==> src/rtl/seq_multdiv.sv <==
// Iterative signed multiply/divide unit with start/busy/valid handshake, abort,
// divide-by-zero fast path and a remainder output.
module seq_multdiv #(
    parameter int WIDTH = 32
) (
    input  logic             clock,
    input  logic             reset,
    input  logic             start_mul,
    input  logic             start_div,
    input  logic             abort,
    input  logic [WIDTH-1:0] operand_a,
    input  logic [WIDTH-1:0] operand_b,
    output logic             busy,
    output logic             result_valid,
    output logic [WIDTH-1:0] result,
    output logic [WIDTH-1:0] remainder,
    output logic             exception
);

    typedef enum logic [1:0] {IDLE, MUL, DIV, DONE} state_t;

    localparam int CW = $clog2(WIDTH);
    localparam logic [CW-1:0] LAST = CW'(WIDTH - 1);

    state_t             state;
    logic [CW-1:0]      count;
    logic [WIDTH-1:0]   mag_op;
    logic [2*WIDTH-1:0] acc;
    logic               neg_res;
    logic               neg_rem;

    logic [WIDTH:0]     add_sum;
    logic [2*WIDTH-1:0] mul_next;
    logic [WIDTH:0]     sub_diff;
    logic [2*WIDTH-1:0] div_next;
    logic [2*WIDTH-1:0] prod_signed;
    logic               mul_ovf;
    logic [WIDTH-1:0]   quo_mag;
    logic [WIDTH-1:0]   rem_mag;
    logic [WIDTH-1:0]   quo_signed;
    logic [WIDTH-1:0]   rem_signed;
    logic               div_ovf;

    function automatic logic [WIDTH-1:0] magnitude(input logic [WIDTH-1:0] v);
        return v[WIDTH-1] ? -v : v;
    endfunction

    // acc holds {partial product, multiplier} for MUL and {remainder, quotient} for DIV
    always_comb begin
        add_sum     = {1'b0, acc[2*WIDTH-1:WIDTH]} + {1'b0, (acc[0] ? mag_op : {WIDTH{1'b0}})};
        mul_next    = {add_sum, acc[WIDTH-1:1]};
        sub_diff    = acc[2*WIDTH-1:WIDTH-1] - {1'b0, mag_op};
        div_next    = sub_diff[WIDTH] ? {acc[2*WIDTH-2:0], 1'b0}
                                      : {sub_diff[WIDTH-1:0], acc[WIDTH-2:0], 1'b1};
        prod_signed = neg_res ? -mul_next : mul_next;
        mul_ovf     = ~(&prod_signed[2*WIDTH-1:WIDTH-1]) & (|prod_signed[2*WIDTH-1:WIDTH-1]);
        quo_mag     = div_next[WIDTH-1:0];
        rem_mag     = div_next[2*WIDTH-1:WIDTH];
        quo_signed  = neg_res ? -quo_mag : quo_mag;
        rem_signed  = neg_rem ? -rem_mag : rem_mag;
        // only most-negative / -1 yields a positive quotient magnitude of 2^(WIDTH-1)
        div_ovf     = ~neg_res & quo_mag[WIDTH-1];
    end

    always_ff @(posedge clock or negedge reset) begin
        if (!reset) begin
            state        <= IDLE;
            count        <= '0;
            mag_op       <= '0;
            acc          <= '0;
            neg_res      <= 1'b0;
            neg_rem      <= 1'b0;
            busy         <= 1'b0;
            result_valid <= 1'b0;
            result       <= '0;
            remainder    <= '0;
            exception    <= 1'b0;
        end else if (abort) begin
            state        <= IDLE;
            busy         <= 1'b0;
            result_valid <= 1'b0;
        end else begin
            case (state)
                IDLE, DONE: begin
                    result_valid <= 1'b0;
                    count        <= '0;
                    if (start_mul) begin
                        state   <= MUL;
                        busy    <= 1'b1;
                        mag_op  <= magnitude(operand_a);
                        acc     <= {{WIDTH{1'b0}}, magnitude(operand_b)};
                        neg_res <= operand_a[WIDTH-1] ^ operand_b[WIDTH-1];
                        neg_rem <= 1'b0;
                    end else if (start_div && operand_b == '0) begin
                        state        <= DONE;
                        busy         <= 1'b0;
                        result_valid <= 1'b1;
                        result       <= '0;
                        remainder    <= '0;
                        exception    <= 1'b1;
                    end else if (start_div) begin
                        state   <= DIV;
                        busy    <= 1'b1;
                        mag_op  <= magnitude(operand_b);
                        acc     <= {{WIDTH{1'b0}}, magnitude(operand_a)};
                        neg_res <= operand_a[WIDTH-1] ^ operand_b[WIDTH-1];
                        neg_rem <= operand_a[WIDTH-1];
                    end else begin
                        state <= IDLE;
                        busy  <= 1'b0;
                    end
                end
                MUL: begin
                    acc   <= mul_next;
                    count <= count + 1'b1;
                    if (count == LAST) begin
                        state        <= DONE;
                        busy         <= 1'b0;
                        result_valid <= 1'b1;
                        result       <= prod_signed[WIDTH-1:0];
                        remainder    <= '0;
                        exception    <= mul_ovf;
                    end
                end
                DIV: begin
                    acc   <= div_next;
                    count <= count + 1'b1;
                    if (count == LAST) begin
                        state        <= DONE;
                        busy         <= 1'b0;
                        result_valid <= 1'b1;
                        result       <= quo_signed;
                        remainder    <= rem_signed;
                        exception    <= div_ovf;
                    end
                end
                default: begin
                    state <= IDLE;
                    busy  <= 1'b0;
                end
            endcase
        end
    end

endmodule
==> config.mk <==
export PLATFORM = asap7
export DESIGN_NAME = seq_multdiv
export DESIGN_NICKNAME = d
export VERILOG_FILES = /design/src/rtl/seq_multdiv.sv
export SDC_FILE = /design/constraint.sdc
export NUM_CORES = 1
export LEC_CHECK = 0
export BUFFER_PORTS_ARGS = -buffer_cell BUFx4_ASAP7_75t_R
export CAP_MARGIN = 15
export CELL_PAD_IN_SITES_DETAIL_PLACEMENT = 1
export CELL_PAD_IN_SITES_GLOBAL_PLACEMENT = 1
export CORE_ASPECT_RATIO = 1.1
export CORE_MARGIN = 1.5
export CORE_UTILIZATION = 38
export CORNER = BC
export CTS_BUF_LIST = BUFx4_ASAP7_75t_R
export CTS_CLUSTER_DIAMETER = 5
export DETAILED_ROUTE_END_ITERATION = 10
export GPL_TIMING_DRIVEN = 0
export PLACE_DENSITY = 0.72
export SETUP_SLACK_MARGIN = 10.0
export SLEW_MARGIN = 20
export SYNTH_ARGS = -nofsm -noshare
export SYNTH_HDL_FRONTEND = slang
export SYNTH_SLANG_ARGS = --single-unit
==> constraint.sdc <==
# times in ps, capacitances in fF
create_clock -name clock -period 775 [get_ports clock]
set_input_delay 77.5 -clock clock [delete_from_list [all_inputs] [get_ports clock]]
set_output_delay 77.5 -clock clock [all_outputs]
set_load 5 [all_outputs]
==> metrics.md <==
| Metric | Value |
|---|---|
| First drt pass iteration count | `5` |
| Total gr overflow | `0` |
| Mean Syn Cell Area | `roughly 0.13 µm²` |
| Dominant cell type by area after synthesis | `DFFASRHQNx1` |
| RSZ-0062 raised after global routing | `no` |
| CTS tree | `built` |
| CP Capture Type | `flop` |
| Slowest-stage cell, CP | `DFFASRHQNx1` |
| Dominant synthesized flop cell | `DFFASRHQNx1` |
| Vias in the first global route | `22731` |
| Postcts setup bufs | `0` |
| Hold WC Path Type | `input pin to asynchronous set/reset pin` |
| DRT antenna net count | `0` |
| Period utilisation layout | `0.9703` |
| CORE AREA | `779.4 µm²` |
| Hold Buf Count CTS | `0` |
| Cell mode on critical path | `BUFx2` |
| Ys async rst share | `1.000` |
| Iter 0 DRT Violations | `588` |
| Num ports | `136` |
| Routed WL per cell | `3.361 µm` |
| Total GRT Usage | `0.1219` |
| Count of buffers from port buffering | `135` |
| First-pass GRT wire length | `14290 µm` |
| Most frequent cells in the layout | `XNOR2x2 (259), INVx1 (198), BUFx2 (180), DFFASRHQNx1 (172), TIEHIx1 (172)` |
| Final #Nets | `2771` |
| Util after Layout | `0.4293` |
| DP HPWL | `about 8100 µm` |
| Ys Warns | `1` |
| Max Freq | `1.330 GHz` |
| Final Max Slew Viols | `0` |
| Least-Margin Pin Slew | `172.3 ps` |
| Post-Syn Area | `299.6 µm²` |
| Outcome | `finished clean` |
| Maxcap violations | `0` |
| Area contributors post-synth | `DFFASRHQNx1 (22%), XNOR2x2 (14%), OA21x2 (5.6%)` |
| Crit Path Max Fanout | `10` |
| CTS Sinks | `around 170` |
| Share of the synthesized area in the top cell type | `0.2176` |
| Row Count | `roughly 110` |
| Routed vias | `25417` |
| Layout cell share with drive strength beyond 1 | `0.4716` |
| Cells after Synth | `2370` |
| Filler cells | `between 5000 and 6000` |
| Die Footprint | `about 970 µm²` |
| Clock skew | `about 7.0 ps` |
| Die outline width | `29.77 µm` |
| Clk slew on worst S/H paths | `25 ps` |
| Final hold violation count | `0` |
| Total CTS buffers | `17` |
| Area Overhead vs Synth | `11.69%` |
| Starting density of the core | `0.3844` |
| Yosys cell types | `48` |
| Critical path class | `flop to flop` |
| Routed Wire Length | `between 10000 and 15000 µm` |
| Chip Height | `32.45 µm` |
| Register area share after synthesis | `0.2176` |
| Largest net degree at the start of global routing | `65` |
| Antenna diode count | `0` |
| Leading cell type in the layout, fill and taps excluded | `XNOR2x2` |
| Final GP Congestion | `0.6623` |
| Drt drc | `0` |
| Final Critical Period | `roughly 750 ps` |
| CTS-repair resized insts | `0` |
| Final Setup Violations | `0` |
| Clock Latency Late Sink | `68 ps` |
| Worst Setup Start Kind | `flop` |
| Required time worst endpoint | `839 ps` |
| Slew HR | `0.4616` |
| H-tree depth | `4` |
| Vias/cell | `8.521` |
| Setup_tns | `0 ps` |
| Max Buffers Root-to-Sink | `2` |
| Register bit total from synthesis | `between 150 and 200` |
| Crit path largest cell delay | `43 ps` |
| Clk root buf | `BUFx4` |
| Reg2Reg Depth | `25` |
| CP arrival | `between 800 and 900 ps` |
## final timing paths
kind / slack (ps) / start / to
hold reg to reg: 39 / remainder[13] / remainder[13]
max in group asynchronous: 622 / reset / mag_op[7]
setup reg to reg: 23 / acc[0] / exception
hold / removal: 12 / reset / acc[59]
min in group clock: 39 / operand_a[29] / acc[31]
setup / recovery: 23 / acc[0] / exception
## routing by layer
metal	routed length [µm]	track usage	up-vias
M1	-	-	8904
M4	1055	0.03162	233
M2	3545	0.2652	14606
M6	1	0	0
M3	5118	0.2631	1670
M7	0	0	-
M5	305	0.02900	4
## worst max-delay path, delay by kind of cell (launching register included)
kind / cells / cell delay, ps
AND/OR/NAND/NOR: 9 / 252
buffers and inverters: 8 / 247
AO/OA/AOI/OAI: 5 / 110
XOR/XNOR: 2 / 52
flip-flops: 1 / 43
adder cells (fa/ha/maj): 1 / 21
## stage by stage
step	cells	setup WS, ps	hold WS [ps]	cell area, µm²
CTS	2981	26.41	11.90	334.4
floorplan	2541	118.1	37.25	307.1
global placement	2947	34.98	38.47	328.8
global route	2983	12.95	4.810	334.6
detailed placement	2949	29.61	38.82	329.4
finish	2983	22.98	12.32	334.6
## synthesized netlist by cell type, drive strengths merged (6+ instances only)
cell type,count
NAND2,120
AOI211,14
AO31,12
AND3,77
XOR2,59
AO221,59
NOR3,13
AND5,19
OA21,164
XNOR2,260
INV,199
OA222,29
OA22,10
OA31,12
AO33,6
NOR2,54
AOI21,80
OA211,99
AO21,166
OR3,89
OR5,23
OR4,51
AO32,9
AND2,130
DFFASRHQN,172
OR2,77
MAJ,36
AO211,9
NAND3,6
OAI21,34
OAI22,30
AND4,36
BUF,201
## cell type report
type / count / area [µm²] / area share
clock buffers: 17 / 1.735 / 0.005185
flip-flops and latches: 172 / 65.20 / 0.1949
plain buffers: 201 / 15.08 / 0.04505
clock inverters: 15 / 3.295 / 0.009847
inverters: 199 / 8.719 / 0.02606
tie cells: 172 / 7.523 / 0.02248
well taps: 271 / 7.902 / 0.02362
repair buffers: 139 / 14.61 / 0.04366
multi-input cells: 1797 / 210.6 / 0.6292
## logic make-up (layout without fill, tap and decap cells)
logic type / Yosys count / in the layout / share of synthesized area
AND/OR/NAND/NOR: 695 / 695 / 0.2162
AO/OA/AOI/OAI: 744 / 744 / 0.2979
XOR/XNOR: 319 / 319 / 0.1708
adder cells (fa/ha/maj): 39 / 39 / 0.01781
flip-flops: 172 / 172 / 0.2176
other: 1 / 172 / 0.0001460
buffers and inverters: 400 / 571 / 0.07942
## state kept, by name, summed over array words and instances (netlist names)
register / flops
exception: 1
neg_rem: 1
mag_op: 32
result: 32
result_valid: 1
remainder: 32
acc: 64
neg_res: 1
busy: 1
count: 5
state: 2
Power is left out: the tool's default activity adds up to more than one toggle a clock period on the data nets, which glitch-free logic cannot reach.
